$ cat config.mk
export PLATFORM = asap7
export DESIGN_NAME = ctrl_decode_queue
export DESIGN_NICKNAME = d
export VERILOG_FILES = /design/src/rtl/ctrl_decode_queue.sv
export SDC_FILE = /design/constraint.sdc
export NUM_CORES = 1
export LEC_CHECK = 0
export ABC_CLOCK_PERIOD_IN_PS = 1090
export BUFFER_PORTS_ARGS = -buffer_cell BUFx2_ASAP7_75t_R
export CORE_MARGIN = 0.5
export CORE_UTILIZATION = 45
export CORNER = WC
export DETAILED_ROUTE_END_ITERATION = 8
export GPL_TIMING_DRIVEN = 0
export PLACE_DENSITY = 0.65
export SLEW_MARGIN = 20
export SYNTH_ARGS = -nofsm -noshare
export SYNTH_HDL_FRONTEND = slang
export SYNTH_SLANG_ARGS = --single-unit
export TNS_END_PERCENT = 100
$ cat constraint.sdc
# times in ps, capacitances in fF
create_clock -name clk -period 1090 [get_ports clk]
set_input_delay 218 -clock clk [delete_from_list [all_inputs] [get_ports clk]]
set_output_delay 218 -clock clk [all_outputs]
set_load 1 [all_outputs]
$ cat src/rtl/ctrl_decode_queue.sv
// Decodes RV32I/RV32M instructions into control words and buffers them in a
// DEPTH-entry FIFO with valid/ready on both sides, flush and occupancy count.
// out_word layout (MSB..LSB): opcode[7] aluop[3] load_regfile regfilemux_sel[4]
// pcmux_sel[2] alumux1_sel alumux2_sel[3] cmpmux_sel mem_read mem_write rd[5]
// funct3[3] funct7[7] pc[32]
module ctrl_decode_queue #(
  parameter int DEPTH   = 4,
  parameter bit EN_MEXT = 1'b1
) (
  input  logic                     clk,
  input  logic                     rst,
  input  logic                     flush,
  input  logic                     in_valid,
  output logic                     in_ready,
  input  logic [31:0]              in_instr,
  input  logic [31:0]              in_pc,
  output logic                     out_valid,
  input  logic                     out_ready,
  output logic [70:0]              out_word,
  output logic                     out_illegal,
  output logic                     out_mext,
  output logic [$clog2(DEPTH):0]   count
);

  localparam int PTR_W   = $clog2(DEPTH);
  localparam int CNT_W   = PTR_W + 1;
  localparam int ENTRY_W = 73;

  localparam logic [6:0] OP_LUI = 7'b0110111, OP_AUIPC = 7'b0010111, OP_JAL  = 7'b1101111,
                         OP_JALR = 7'b1100111, OP_BR = 7'b1100011, OP_LOAD = 7'b0000011,
                         OP_STORE = 7'b0100011, OP_IMM = 7'b0010011, OP_REG = 7'b0110011;
  localparam logic [2:0] ALU_ADD = 3'd0, ALU_SRA = 3'd2, ALU_SUB = 3'd3, ALU_SRL = 3'd5;
  localparam logic [2:0] F3_ADD = 3'd0, F3_SLL = 3'd1, F3_SLT = 3'd2, F3_SLTU = 3'd3, F3_SR = 3'd5;
  localparam logic [6:0] F7_BASE = 7'b0000000, F7_ALT = 7'b0100000, F7_MUL = 7'b0000001;
  localparam logic [3:0] RF_ALU = 4'd0, RF_BR = 4'd1, RF_U = 4'd2, RF_LW = 4'd3, RF_PC4 = 4'd4,
                         RF_LB = 4'd5, RF_LBU = 4'd6, RF_LH = 4'd7, RF_LHU = 4'd8;
  localparam logic [1:0] PC_PLUS4 = 2'd0, PC_ALU = 2'd1, PC_MOD2 = 2'd2;
  localparam logic       AM1_RS1 = 1'b0, AM1_PC = 1'b1;
  localparam logic [2:0] AM2_I = 3'd0, AM2_U = 3'd1, AM2_B = 3'd2, AM2_S = 3'd3, AM2_J = 3'd4,
                         AM2_RS2 = 3'd5;
  localparam logic       CMP_RS2 = 1'b0, CMP_I = 1'b1;

  logic [6:0] opcode, funct7;
  logic [2:0] funct3;
  logic [4:0] rd;
  logic       unused_fields;

  assign opcode        = in_instr[6:0];
  assign rd            = in_instr[11:7];
  assign funct3        = in_instr[14:12];
  assign funct7        = in_instr[31:25];
  assign unused_fields = ^in_instr[24:15];

  logic [2:0] d_aluop, d_am2;
  logic [3:0] d_rfm;
  logic [1:0] d_pcm;
  logic       d_lr, d_am1, d_cmp, d_mr, d_mw, d_ill, d_mext;

  always_comb begin
    d_aluop = funct3;
    d_lr    = 1'b0;
    d_rfm   = RF_ALU;
    d_pcm   = PC_PLUS4;
    d_am1   = AM1_RS1;
    d_am2   = AM2_I;
    d_cmp   = CMP_RS2;
    d_mr    = 1'b0;
    d_mw    = 1'b0;
    d_ill   = 1'b0;
    d_mext  = 1'b0;
    case (opcode)
      OP_LUI: begin d_lr = 1'b1; d_rfm = RF_U; end
      OP_AUIPC: begin d_am1 = AM1_PC; d_am2 = AM2_U; d_aluop = ALU_ADD; d_lr = 1'b1; end
      OP_JAL: begin
        d_am1 = AM1_PC; d_am2 = AM2_J; d_aluop = ALU_ADD;
        d_pcm = PC_ALU; d_lr = 1'b1; d_rfm = RF_PC4;
      end
      OP_JALR: begin
        d_aluop = ALU_ADD; d_pcm = PC_MOD2; d_lr = 1'b1; d_rfm = RF_PC4;
        d_ill = (funct3 != 3'd0);
      end
      OP_BR: begin
        d_am1 = AM1_PC; d_am2 = AM2_B; d_aluop = ALU_ADD;
        d_ill = (funct3 == 3'd2) || (funct3 == 3'd3);
      end
      OP_LOAD: begin
        d_aluop = ALU_ADD; d_mr = 1'b1; d_lr = 1'b1;
        case (funct3)
          3'd0: d_rfm = RF_LB;
          3'd1: d_rfm = RF_LH;
          3'd4: d_rfm = RF_LBU;
          3'd5: d_rfm = RF_LHU;
          default: d_rfm = RF_LW;
        endcase
        d_ill = (funct3 == 3'd3) || (funct3 == 3'd6) || (funct3 == 3'd7);
      end
      OP_STORE: begin
        d_am2 = AM2_S; d_aluop = ALU_ADD; d_mw = 1'b1;
        d_ill = (funct3 > 3'd2);
      end
      OP_IMM: begin
        d_lr = 1'b1;
        case (funct3)
          F3_SLT, F3_SLTU: begin d_cmp = CMP_I; d_rfm = RF_BR; end
          F3_SLL: d_ill = (funct7 != F7_BASE);
          F3_SR: begin
            d_aluop = funct7[5] ? ALU_SRA : ALU_SRL;
            d_ill   = (funct7 != F7_BASE) && (funct7 != F7_ALT);
          end
          default: ;
        endcase
      end
      OP_REG: begin
        d_am2 = AM2_RS2; d_lr = 1'b1;
        case (funct3)
          F3_ADD: if (funct7[5]) d_aluop = ALU_SUB;
          F3_SR: d_aluop = funct7[5] ? ALU_SRA : ALU_SRL;
          F3_SLT, F3_SLTU: d_rfm = RF_BR;
          default: ;
        endcase
        // M ops carry their operation in funct3; the ALU ignores aluop for them
        if (funct7 == F7_MUL) begin
          if (EN_MEXT) begin
            d_mext = 1'b1; d_aluop = ALU_ADD; d_rfm = RF_ALU;
          end else begin
            d_ill = 1'b1;
          end
        end else if (funct7 == F7_ALT) begin
          d_ill = (funct3 != F3_ADD) && (funct3 != F3_SR);
        end else if (funct7 != F7_BASE) begin
          d_ill = 1'b1;
        end
      end
      default: d_ill = 1'b1;
    endcase
    if (d_ill) begin
      d_lr  = 1'b0;
      d_mr  = 1'b0;
      d_mw  = 1'b0;
      d_pcm = PC_PLUS4;
    end
    if (rd == 5'd0) d_lr = 1'b0;
  end

  logic [ENTRY_W-1:0] d_entry;
  assign d_entry = {opcode, d_aluop, d_lr, d_rfm, d_pcm, d_am1, d_am2, d_cmp, d_mr, d_mw,
                    rd, funct3, funct7, in_pc, d_ill, d_mext};

  logic [ENTRY_W-1:0] mem [DEPTH];
  logic [PTR_W-1:0]   wr_ptr, rd_ptr;
  logic               push, pop;

  assign in_ready  = (count != CNT_W'(DEPTH));
  assign out_valid = (count != '0);
  assign push      = in_valid && in_ready && !flush;
  assign pop       = out_valid && out_ready && !flush;

  always_ff @(posedge clk) begin
    if (push) mem[wr_ptr] <= d_entry;
  end

  always_ff @(posedge clk or negedge rst) begin
    if (!rst) begin
      wr_ptr <= '0;
      rd_ptr <= '0;
      count  <= '0;
    end else if (flush) begin
      wr_ptr <= '0;
      rd_ptr <= '0;
      count  <= '0;
    end else begin
      if (push) wr_ptr <= wr_ptr + PTR_W'(1);
      if (pop)  rd_ptr <= rd_ptr + PTR_W'(1);
      case ({push, pop})
        2'b10:   count <= count + CNT_W'(1);
        2'b01:   count <= count - CNT_W'(1);
        default: ;
      endcase
    end
  end

  // Empty queue shows zeros rather than whatever the head slot last held
  logic [ENTRY_W-1:0] head;
  assign head        = out_valid ? mem[rd_ptr] : '0;
  assign out_word    = head[ENTRY_W-1:2];
  assign out_illegal = head[1];
  assign out_mext    = head[0];

endmodule
Word level (Yosys, flattened, before mapping)
Memories as Yosys holds them, arrays and structs flattened. Cells that the tools add are included. W data, S select, Z words.

Logic and storage cells: 95. Register bits: 7. Memories: 1. Memory bits (writable): 292.

Memory list: mem (words 4, bits a word 73, read ports 1, clocked after memory_dff 0, wr ports 1, line 149) `logic [ENTRY_W-1:0] mem [DEPTH];`.

Add/sub/neg operators: 4. Equal/unequal tests: 23. Multiplexer cells: 39. Reductions and logical operators: 24. Magnitude comparators: 1.

Operators with widths (number): $mux W73 (1); $eq A7 B6 Y1 const B (4); $eq A7 B7 Y1 const B (3); $pmux W4 S5 (1); $mux W1 (18); $pmux W4 S4 (1); $mux W3 (5); $pmux W3 S5 (1); $eq A7 B5 Y1 const B (2); $eq A3 B3 Y1 const B (4); $pmux W3 S2 (2); $mux W2 (5); $pmux W3 S3 (1); $reduce_bool A3 Y1 (3); $eq A7 B1 Y1 const B (1); $eq A7 B2 Y1 const B (1); $ne A7 B6 Y1 const B (1); $pmux W1 S7 (1); $reduce_bool A7 Y1 (1); $reduce_or A7 Y1 (1); $eq A3 B2 Y1 const B (2); $logic_and A1 B1 Y1 (6); $ne A3 B3 Y1 const B (2); $reduce_or A3 Y1 (2); other kinds (17) (22).

Depth between registers and ports, before layout
Gate-level depths: netlist of run 1.

Depth in word-level cells: 7. Depth in mapped cells: 8. Depth with buffers taken out: 5.

Least setup slack after synthesis of run 1
Ideal clock, no wire load.

Path type: register -> output. Start point: register count[1]. End point: output port out_word[61]. Buffers on the path: 2. Stages on the path, launching flop included: 6. Slack: 540.4 ps. Arrival time: 331.6 ps. Required time: 872.0 ps. Path through: DFFASRHQNx1 > INVx3 > OR3x1 > BUFx2 > BUFx2 > OA21x2.

Longest elaborated chain between the ends: 2.

Ends and longest elaborated chain: from (decl) (line 22) `output logic [$clog2(DEPTH):0] count`; from (signal assigned) (line 175) `2'b10: count <= count + CNT_W'(1);`; from (signal assigned) (line 176) `2'b01: count <= count - CNT_W'(1);`; $reduce_bool A3 Y1 (line 154) `assign out_valid = (count != '0);`; named net out_valid (line 17) `output logic out_valid,`; $mux W73 (line 184) `assign head = out_valid ? mem[rd_ptr] : '0;`; to (decl) (line 19) `output logic [70:0] out_word,`.

The timed path passes the listed nets, and every way through them passes these cells.

Worst setup path in the final report of run 1
Start point: register count[1]. End point: output port out_word[57].

Longest elaborated chain between the ends: 2.

Ends and longest elaborated chain (line): $reduce_bool A3 Y1 (154); $mux W73 (184).

Every way passes these cells.

==> results of run 1 <==
[metrics by stage]
stage	worst slack, ps	std cells	instance area, um^2	power [W]
2_1_floorplan	540.4	1684	210.8	0.0005977
3_3_place_gp	434.2	1972	224.9	0.0006292
3_5_place_dp	440.8	1972	224.9	0.0006315
4_1_cts	302.2	2004	232.6	0.0008285
5_1_grt	282.7	2004	232.6	0.0008519
6_report	306.8	2004	232.6	0.0008270
[final cells by class]
| cell class | instances | area [um^2] | area share (%) |
|---|---|---|---|
| multi-input cells | 1068 | 102.6 | 44.13 |
| flip-flops and latches | 299 | 87.80 | 37.75 |
| plain buffers | 137 | 12.42 | 5.341 |
| repair buffers | 130 | 9.477 | 4.075 |
| inverters | 173 | 7.640 | 3.285 |
| clock buffers | 30 | 7.480 | 3.216 |
| well taps | 158 | 4.607 | 1.981 |
| tie cells | 7 | 0.3062 | 0.1317 |
| clock inverters | 2 | 0.1895 | 0.08150 |
[path summary, 6_finish.rpt]
kind,start,endpoint,slack [ps],depth (start not counted)
worst max-delay path,count[1],out_word[57],307,6
worst min-delay path,mem[3][1],mem[3][1],77,1
worst max register to register,count[1],mem[1][57],606,7
worst min register to register,mem[3][1],mem[3][1],77,1
max in group asynchronous,rst,rd_ptr[1],976,1
min in group asynchronous,rst,count[0],90,1
[power groups by stage]
stage	clock network [W]	logic [W]	registers [W]
CTS	0.000204	0.000208	0.000417
floorplan	0	0.000176	0.000421
global placement	0	0.000205	0.000424
finish	0.000202	0.000209	0.000416
detailed placement	0	0.000207	0.000425
global route	0.000212	0.000220	0.000420
[cell usage in the layout, fill, tap and decap left out, drive strengths merged, types with 4 or more instances in the layout]
| cell type | instances |
|---|---|
| AND2 | 148 |
| AND3 | 14 |
| AND4 | 11 |
| AO21 | 253 |
| AO22 | 12 |
| AOI21 | 5 |
| AOI22 | 4 |
| BUF | 297 |
| DFFASRHQN | 7 |
| DFFHQN | 292 |
| INV | 175 |
| NAND2 | 169 |
| NOR2 | 137 |
| OA21 | 100 |
| OA211 | 150 |
| OA22 | 5 |
| OA31 | 4 |
| OR2 | 9 |
| OR3 | 15 |
| OR4 | 11 |
| OR5 | 5 |
| TIEHI | 7 |
[routing by layer]
| layer | wire length (um) | global-route usage [%] |
|---|---|---|
| M6 | 0 | 0 |
| M2 | 2117 | 29.38 |
| M5 | 79 | 1.244 |
| M4 | 403 | 1.965 |
| M7 | 0 | 0 |
| M3 | 2479 | 24.56 |
[worst reg2reg max path: cells and delay by family, from the launching register on]
kind,cells,stage delay [ps]
compound gates,2,93
buf+inv,3,150
flops,1,123
simple gates,2,95
[cells by family after synthesis]
| group | synth area share, % |
|---|---|
| other | 0.02077 |
| buffers and inverters | 9.528 |
| AO/OA/AOI/OAI | 26.37 |
| XOR/XNOR | 0.3047 |
| AND/OR/NAND/NOR | 22.08 |
| flip-flops | 41.70 |
[flip-flops by register name, summed over array words and instances (netlist names)]
name / flops
count: 3
mem: 292
wr_ptr: 2
rd_ptr: 2
==> flow_summary.ini, run 1 <==
[cells_and_area]
diodes = 0
layout.filler_cells = 2452
post_route_cells_drive_above_1_share_pct = 39.92
design.final.nets = 1903
synthToLayoutAreaGrowth_pct = 10.46
postLayoutCoreUtil_pct = 50.60

[sta]
min_period_ps = 783.2
timing.final.hold_violations = 0
fin_crit_sh_pct = 71.85
setup_viol_count_final = 0
skew_ps = 10.73
timing.max_slew.rel_slack_pct = 58.35
worstMarginPinSlew_ps = 133.3
whs_ps = 76.70
max_freq_mhz = 1277
tns_ps = 0
final-max-slew-violation-count = 0
rsz0062_at_grt = false

[setup_path]
critPathCaptureType = output port
crit_path_arrival_time_ps = 565
crit_path_max_incr_delay_ps = 123
path_buf_inv = 4
critical_path.cell_chain = INVx3, OR3x1, BUFx2, BUFx2, OA21x2, BUFx2
critPathMostFrequentCell = BUFx2
critical_path.startpoint_type = register
required_ps = 872
timing_worst_setup_path_type = reg2out
timing.critical_path.fanout_max = 10
worst_path_dominant_cell_family = buffers and inverters
cpMaxStageDelayCell = DFFASRHQNx1

[cts]
cts.sinks = 299
cts-root-to-sink-buffers = 3
cts_root_buffer = BUFx8
postCtsSetupRepairBufs = 0
cts_tree = done
worst_setup_hold_path_clk_slew_ps = 23
numCtsBuffers = 18
cts-resized-gates = 0
ctsHtreeMaxLevel = 1
number_of_hold_buffers_added_after_cts = 0
worstSkewPairLatency_ps = 124

[global_routing]
pin_count_of_the_biggest_net_entering_global_routing = 24
grt_remaining_overflow = 0
grt.total_usage_pct = 11.79
grt_pass1_wl_um = 7631
via_count_of_the_first_global_routing_pass = 13567

[placed_design]
port-buffer-count = 130
finalWeightedCongestion = 0.5652
hpwlAfterDp_um = 3490

[floorplan]
floorplan.core_area_um2 = 459.6
die_h_um = 22.63
rows = 79
initial_utilization_pct = 45.81
die_area_um2 = 512.1
chipWidth_um = 22.63
floorplan.io_pins = 147

[power_and_ir_drop]
power_per_cell_area_nw_per_um2 = 3556
vdd.ir_drop.worst_mv = 2.291
sw_frac_of_total_pct = 26.57
power.net_switching_w = 0.0002197
combinationalPowerShare_pct = 25.2
seqPwrFrac_pct = 50.3
p_leak_nw = 3122
clock_power_share_pct = 24.4
intPower_w = 0.0006041

[drt]
detail_route.wl_per_cell_um = 2.535
routed-via-count = 15100
finalWirelength_um = 5080
drt.antenna.violating_nets = 0
remaining_drc_errors = 0
viasPerCell = 7.535
detail_route.iter0.violations = 318
drt-pass1-iter-count = 4

[synthesis]
synthDistinctLibCells = 40
yosys_most_used_dff = DFFHQNx1
asyncSetResetFlopFracSynth_pct = 2.341
ys_warn_count = 1
post-synth-top-count-cell = DFFHQNx1
synth_top_cell_area_share_pct = 40.44
ys_seq_area_share_pct = 41.70
netlist.top_cell.by_area = DFFHQNx1
netlist_instances = 1678
commonest_cells_in_the_synthesized_netlist = DFFHQNx1 (292), AO21x1 (253), INVx1 (170)
postSynthRegisterBits = 299
syn_area_um2 = 210.6
netlist_top_cells_area = DFFHQNx1 (40%), AO21x1 (11%), OA211x2 (8.3%), NAND2x1 (7.0%), AND2x2 (6.1%)
mean_area_per_synthesized_cell_um2 = 0.1255

[run_status]
outcome = finished clean

[worst_hold_path]
hold_wc_path_type = reg2reg

[run]
cap_viol_max_count = 0
(Power assumes the default switching activity.)
==> run 2: changes to the inputs <==
--- a/config.mk
+++ b/config.mk
@@ -5,14 +5,14 @@
 export SDC_FILE = /design/constraint.sdc
 export NUM_CORES = 1
 export LEC_CHECK = 0
-export ABC_CLOCK_PERIOD_IN_PS = 1090
+export ABC_CLOCK_PERIOD_IN_PS = 640
 export BUFFER_PORTS_ARGS = -buffer_cell BUFx2_ASAP7_75t_R
 export CORE_MARGIN = 0.5
 export CORE_UTILIZATION = 45
 export CORNER = WC
 export DETAILED_ROUTE_END_ITERATION = 8
 export GPL_TIMING_DRIVEN = 0
-export PLACE_DENSITY = 0.65
+export PLACE_DENSITY = 0.67
 export SLEW_MARGIN = 20
 export SYNTH_ARGS = -nofsm -noshare
 export SYNTH_HDL_FRONTEND = slang
==> constraint.sdc (replaced) <==
# times in ps, capacitances in fF
create_clock -name clk -period 640 [get_ports clk]
set_input_delay 128 -clock clk [delete_from_list [all_inputs] [get_ports clk]]
set_output_delay 128 -clock clk [all_outputs]
set_load 1 [all_outputs]
==> flow_summary.ini, run 2 (synthesized netlist as in run 1, its figures left out) <==
[sta]
timing.max_slew.rel_slack_pct = 70.17
timing.final.hold_violations = 0
worstMarginPinSlew_ps = 95.45
tns_ps = 0
fin_crit_sh_pct = 97.80
max_freq_mhz = 1598
whs_ps = 20.08
skew_ps = 12.98
final-max-slew-violation-count = 0
rsz0062_at_grt = false
min_period_ps = 625.9
setup_viol_count_final = 0

[drt]
remaining_drc_errors = 0
viasPerCell = 7.640
detail_route.wl_per_cell_um = 2.527
detail_route.wirelength.m2_um = 2055
m4WireLength_um = 449
routed-via-count = 15333
wl_m3_um = 2463
finalWirelength_um = 5071
drt-pass1-iter-count = 4
detail_route.iter0.violations = 267
drt.antenna.violating_nets = 0

[cells_and_area]
diodes = 0
most_common_cell_after_layout_fill_and_taps_aside = DFFHQNx1
largest_reg_flops = 292
multi_input_comb_area_um2 = 102.6
post_route_cells_drive_above_1_share_pct = 40.08
most_frequent_cells_in_the_layout = DFFHQNx1 (292), AO21x1 (253), BUFx2 (192)
area_taken_by_flip_flops_and_latches_um2 = 87.80
design.final.nets = 1907
largest_register = mem
synthToLayoutAreaGrowth_pct = 11.11
postLayoutCoreUtil_pct = 50.90
layout.filler_cells = 2416
largest_registers = mem: 292 flops, count: 3 flops

[setup_path]
path_buf_inv = 5
critical_path.cell_chain = BUFx4f, INVx2, OR3x1, BUFx3, BUFx2, OA21x2, BUFx2
timing.critical_path.fanout_max = 10
timing_worst_setup_path_type = reg2out
crit_path_max_incr_delay_ps = 87
critical_path_depth = 7
critPathCaptureType = output port
rrSetupSlack_ps = 176
worstRegToRegCells = 7
worst_path_dominant_cell_family = buffers and inverters
crit_path_arrival_time_ps = 498
cpMaxStageDelayCell = DFFASRHQNx1
critPathMostFrequentCell = BUFx2
critical_path.startpoint_type = register
required_ps = 512

[placed_design]
port-buffer-count = 130
finalWeightedCongestion = 0.5783
hpwlAfterDp_um = 3481

[power_and_ir_drop]
seqPwrFrac_pct = 50.6
intPower_w = 0.001024
combinationalPowerShare_pct = 25.7
vdd.ir_drop.worst_mv = 3.538
sw_frac_of_total_pct = 26.56
power_per_cell_area_nw_per_um2 = 5977
power.net_switching_w = 0.0003714
clock_power_share_pct = 23.7
total_power_of_the_final_layout_w = 0.001398
p_leak_nw = 3172

[global_routing]
grt_remaining_overflow = 0
pin_count_of_the_biggest_net_entering_global_routing = 24
grt_pass1_wl_um = 7594
via_count_of_the_first_global_routing_pass = 13791
grt.total_usage_pct = 11.74

[cts]
cts-root-to-sink-buffers = 3
numCtsBuffers = 18
cts_tree = done
worst_setup_hold_path_clk_slew_ps = 25
cts.sinks = 299
cts_root_buffer = BUFx8
worstSkewPairLatency_ps = 126
ctsHtreeMaxLevel = 1

[floorplan]
die_area_um2 = 512.1
rows = 79
chipWidth_um = 22.63
floorplan.io_pins = 147
die_h_um = 22.63
initial_utilization_pct = 45.81
floorplan.core_area_um2 = 459.6

[run_status]
outcome = finished clean

[run]
cap_viol_max_count = 0

[worst_hold_path]
hold_wc_path_type = in2async
run 2: cell count changes in the layout (fill, tap and decap cells not counted):
cell	before	now
BUFx2	219	192
BUFx3	35	52
BUFx6f	5	21
BUFx10	3	1
BUFx4	0	1
INVx1	170	169
INVx2	1	2
INVx3	3	2
INVx6	1	0
run 2: metal layers:
metal	up-vias	track usage (%)	part of all wire [%]
M7	-	0	0
M6	0	0	0
M5	0	1.622	2.0
M4	127	2.018	8.9
M3	903	24.37	49
M2	8438	28.91	41
M1	5865	-	-
run 2: area by class of cell:
cell class | count | share of cell area, %
buffer | 137 | 5.946
inverter | 173 | 3.272
tie | 7 | 0.1309
multi-input combinational | 1068 | 43.88
sequential | 299 | 37.53
clock buffer | 31 | 3.091
timing repair buffer | 134 | 4.182
tap | 158 | 1.969
run 2: power groups by stage:
stage | Clock [W] | Sequential [W] | Combinational (W)
4_1_cts | 0.000333 | 0.000709 | 0.000356
2_1_floorplan | 0 | 0.000717 | 0.000299
3_5_place_dp | 0 | 0.000723 | 0.000351
3_3_place_gp | 0 | 0.000722 | 0.000348
5_1_grt | 0.000346 | 0.000714 | 0.000379
6_report | 0.000331 | 0.000708 | 0.000359
run 2: final timing paths:
path	endpoint	startpoint
worst max-delay path	out_word[19]	count[2]
worst min-delay path	count[0]	rst
worst max register to register	mem[1][62]	count[1]
worst min register to register	mem[3][1]	mem[3][1]
max in group asynchronous	wr_ptr[1]	rst
min in group clk	count[2]	flush
run 2: per-stage QoR:
step	instances	setup slack [ps]	area [um^2]
after floorplan	1684	180.4	210.8
after global placement	1972	77.01	224.9
after detailed placement	1972	78.11	224.9
after CTS	2006	0.1851	233.2
after global routing	2007	0.4444	233.9
final	2007	14.07	233.9
run 2: what timing repair did:
action | 4_1_cts | 5_1_grt
hold buffers | 1 | 0
setup buffers | 2 | 1
gates resized for setup | 42 | 27
hold endpoints to repair | 7 | 0
setup endpoints to repair | 74 | 73
pin swaps | 0 | 1
==> run 3: changes to the inputs <==
--- a/config.mk
+++ b/config.mk
@@ -5,6 +5,7 @@
 export SDC_FILE = /design/constraint.sdc
 export NUM_CORES = 1
 export LEC_CHECK = 0
+export ABC_AREA = 1
 export ABC_CLOCK_PERIOD_IN_PS = 640
 export BUFFER_PORTS_ARGS = -buffer_cell BUFx2_ASAP7_75t_R
 export CORE_MARGIN = 0.5
==> flow_summary.ini, run 3 <==
[run_status]
outcome = finished clean

[setup_path]
critical_path_depth = 6
critPathCaptureType = output port
required_ps = 512
timing.critical_path.fanout_max = 10
cpMaxStageDelayCell = DFFASRHQNx1
timing_worst_setup_path_type = reg2out
critPathMostFrequentCell = BUFx2
crit_path_arrival_time_ps = 499
path_buf_inv = 4
critical_path.cell_chain = BUFx6f, BUFx2, BUFx3, AO21x1, AOI21x1, BUFx2
worstRegToRegCells = 11
timing.rr.end = mem[3][58]
rrSetupSlack_ps = 162
worst_path_dominant_cell_family = buffers and inverters
critical_path.startpoint_type = register
crit_path_max_incr_delay_ps = 92
r2r-start = count[0]

[drt]
routed-via-count = 14655
drt-pass1-iter-count = 4
viasPerCell = 7.677
drt.antenna.violating_nets = 0
remaining_drc_errors = 0
finalWirelength_um = 4881
detail_route.wl_per_cell_um = 2.557
detail_route.iter0.violations = 189

[cts]
numCtsBuffers = 40
cts_tree = done
cts.sinks = 299
ctsHtreeMaxLevel = 2
worst_setup_hold_path_clk_slew_ps = 23
cts-root-to-sink-buffers = 3
worstSkewPairLatency_ps = 147
cts_root_buffer = BUFx4

[global_routing]
pin_count_of_the_biggest_net_entering_global_routing = 12
grt_remaining_overflow = 0
grt_pass1_wl_um = 7351
grt.total_usage_pct = 11.65
via_count_of_the_first_global_routing_pass = 13412

[cells_and_area]
design.final.nets = 1793
stdcell_count = 1909
largest_reg_flops = 292
layout.filler_cells = 2332
synthToLayoutAreaGrowth_pct = 13.61
postLayoutCoreUtil_pct = 51.90
largest_registers = mem: 292 flops, count: 3 flops
largest_register = mem
most_frequent_cells_in_the_layout = AO21x1 (530), DFFHQNx1 (292), NOR2x1 (256)
diodes = 0
most_common_cell_after_layout_fill_and_taps_aside = AO21x1
post_route_cells_drive_above_1_share_pct = 25.16

[power_and_ir_drop]
total_power_of_the_final_layout_w = 0.002190
p_leak_nw = 2935
vdd.ir_drop.worst_mv = 3.459
power_per_cell_area_nw_per_um2 = 9441

[placed_design]
hpwlAfterDp_um = 3352
port-buffer-count = 131
preCtsSetupSlack_ps = 65.20
finalWeightedCongestion = 0.5583
post-place-cells = 1831

[synthesis]
netlist_top_cells_area = DFFHQNx1 (42%), AO21x1 (23%), NOR2x1 (11%), AOI21x1 (7.9%), AND2x2 (3.1%)
netlist.top_cell.by_area = DFFHQNx1
synth_top_cell_area_share_pct = 41.71
netlist_instances = 1538
syn_area_um2 = 204.1
ys_warn_count = 1
postSynthRegisterBits = 299
mean_area_per_synthesized_cell_um2 = 0.1327
synthDistinctLibCells = 37
ys_seq_area_share_pct = 43.01
yosys_most_used_dff = DFFHQNx1
commonest_cells_in_the_synthesized_netlist = AO21x1 (530), DFFHQNx1 (292), NOR2x1 (256)
asyncSetResetFlopFracSynth_pct = 2.341
post-synth-top-count-cell = AO21x1

[sta]
final-max-slew-violation-count = 0
timing.max_slew.rel_slack_pct = 65.23
fin_crit_sh_pct = 97.94
min_period_ps = 626.8
rsz0062_at_grt = true
setup_viol_count_final = 0
skew_ps = 11.25
setup_slack_ps = 13.18
tns_ps = 0
timing.final.hold_violations = 0
max_freq_mhz = 1595
worstMarginPinSlew_ps = 111.3

[run]
cap_viol_max_count = 0

[floorplan]
die_area_um2 = 497.2
initial_utilization_pct = 45.68
rows = 78
floorplan.core_area_um2 = 446.9
chipWidth_um = 22.30
floorplan.io_pins = 147
die_h_um = 22.30

[worst_hold_path]
hold_wc_path_type = in2reg
holdCritStartpoint = in_pc[6]
hold-path-cell-count = 2
hold-path-endpoint = mem[1][8]
==> run 3: cell count changes after synthesis, moves of 119 or more <==
cell	change
NOR2x1	+119
OA211x2	-149
AO21x1	+277
NAND2x1	-153
INVx1	-140
AOI21x1	+134
==> run 3: repair_timing <==
action,CTS,global route
cloned,1,0
resized for setup,49,50
hold buffers,2,0
setup buffers,5,0
endpoints found under the setup margin,74,60
endpoints found under the hold margin,7,0
==> run 3: layout make-up <==
| cell class | count | area, um^2 | share of cell area (%) |
|---|---|---|---|
| Inverter | 36 | 1.691 | 0.7292 |
| Tap cell | 156 | 4.549 | 1.961 |
| Clock inverter | 1 | 0.1166 | 0.05029 |
| Multi-Input combinational cell | 1074 | 101.3 | 43.66 |
| Clock buffer | 70 | 10.22 | 4.407 |
| Sequential cell | 299 | 87.80 | 37.86 |
| Timing Repair Buffer | 139 | 10.22 | 4.407 |
| Tie cell | 7 | 0.3062 | 0.1320 |
| Buffer | 127 | 15.76 | 6.795 |
==> run 3: worst max-delay path by stage <==
stage | slack, ps | endpoint | from
after global placement | 74 | out_word[58] | count[0]
after CTS | 0.2 | out_word[62] | rd_ptr[1]
after detailed placement | 65 | out_word[58] | count[0]
final | 13 | out_word[58] | rd_ptr[0]
after global routing | -4 | out_word[58] | rd_ptr[1]
after floorplan | 179 | out_word[11] | count[0]
==> run 3: logic make-up (layout without fill, tap and decap cells) <==
kind of cell	count (synthesis)	in the layout	synth area share (%)
AND/OR/NAND/NOR	388	388	17.93
other	1	7	0.02143
XOR/XNOR	2	2	0.1571
buffers and inverters	164	373	7.363
flip-flops	299	299	43.01
AO/OA/AOI/OAI	684	684	31.52
==> run 3: per-stage QoR <==
stage / hold slack (ps) / instance area, um^2
2_1_floorplan: 74.00 / 204.4
3_3_place_gp: 76.25 / 218.5
3_5_place_dp: 76.70 / 218.5
4_1_cts: 12.64 / 230.5
5_1_grt: 5.811 / 231.9
6_report: 18.97 / 231.9
==> run 3: report_power, final <==
| group | internal, W | leakage [nW] | switching [W] | total [W] |
|---|---|---|---|---|
| Combinational | 0.000471 | 1820 | 0.000384 | 0.000858 |
| Sequential | 0.000812 | 932 | 0.000130 | 0.000943 |
| Clock | 0.000231 | 188 | 0.000159 | 0.000390 |
==> run 3: routing by layer <==
layer	track usage (%)	vias to the layer above	wire length, um
M1	-	5566	-
M2	28.06	8097	1957
M3	23.88	853	2383
M4	2.851	139	442
M5	1.911	0	97
M6	0	0	0
M7	0	-	0
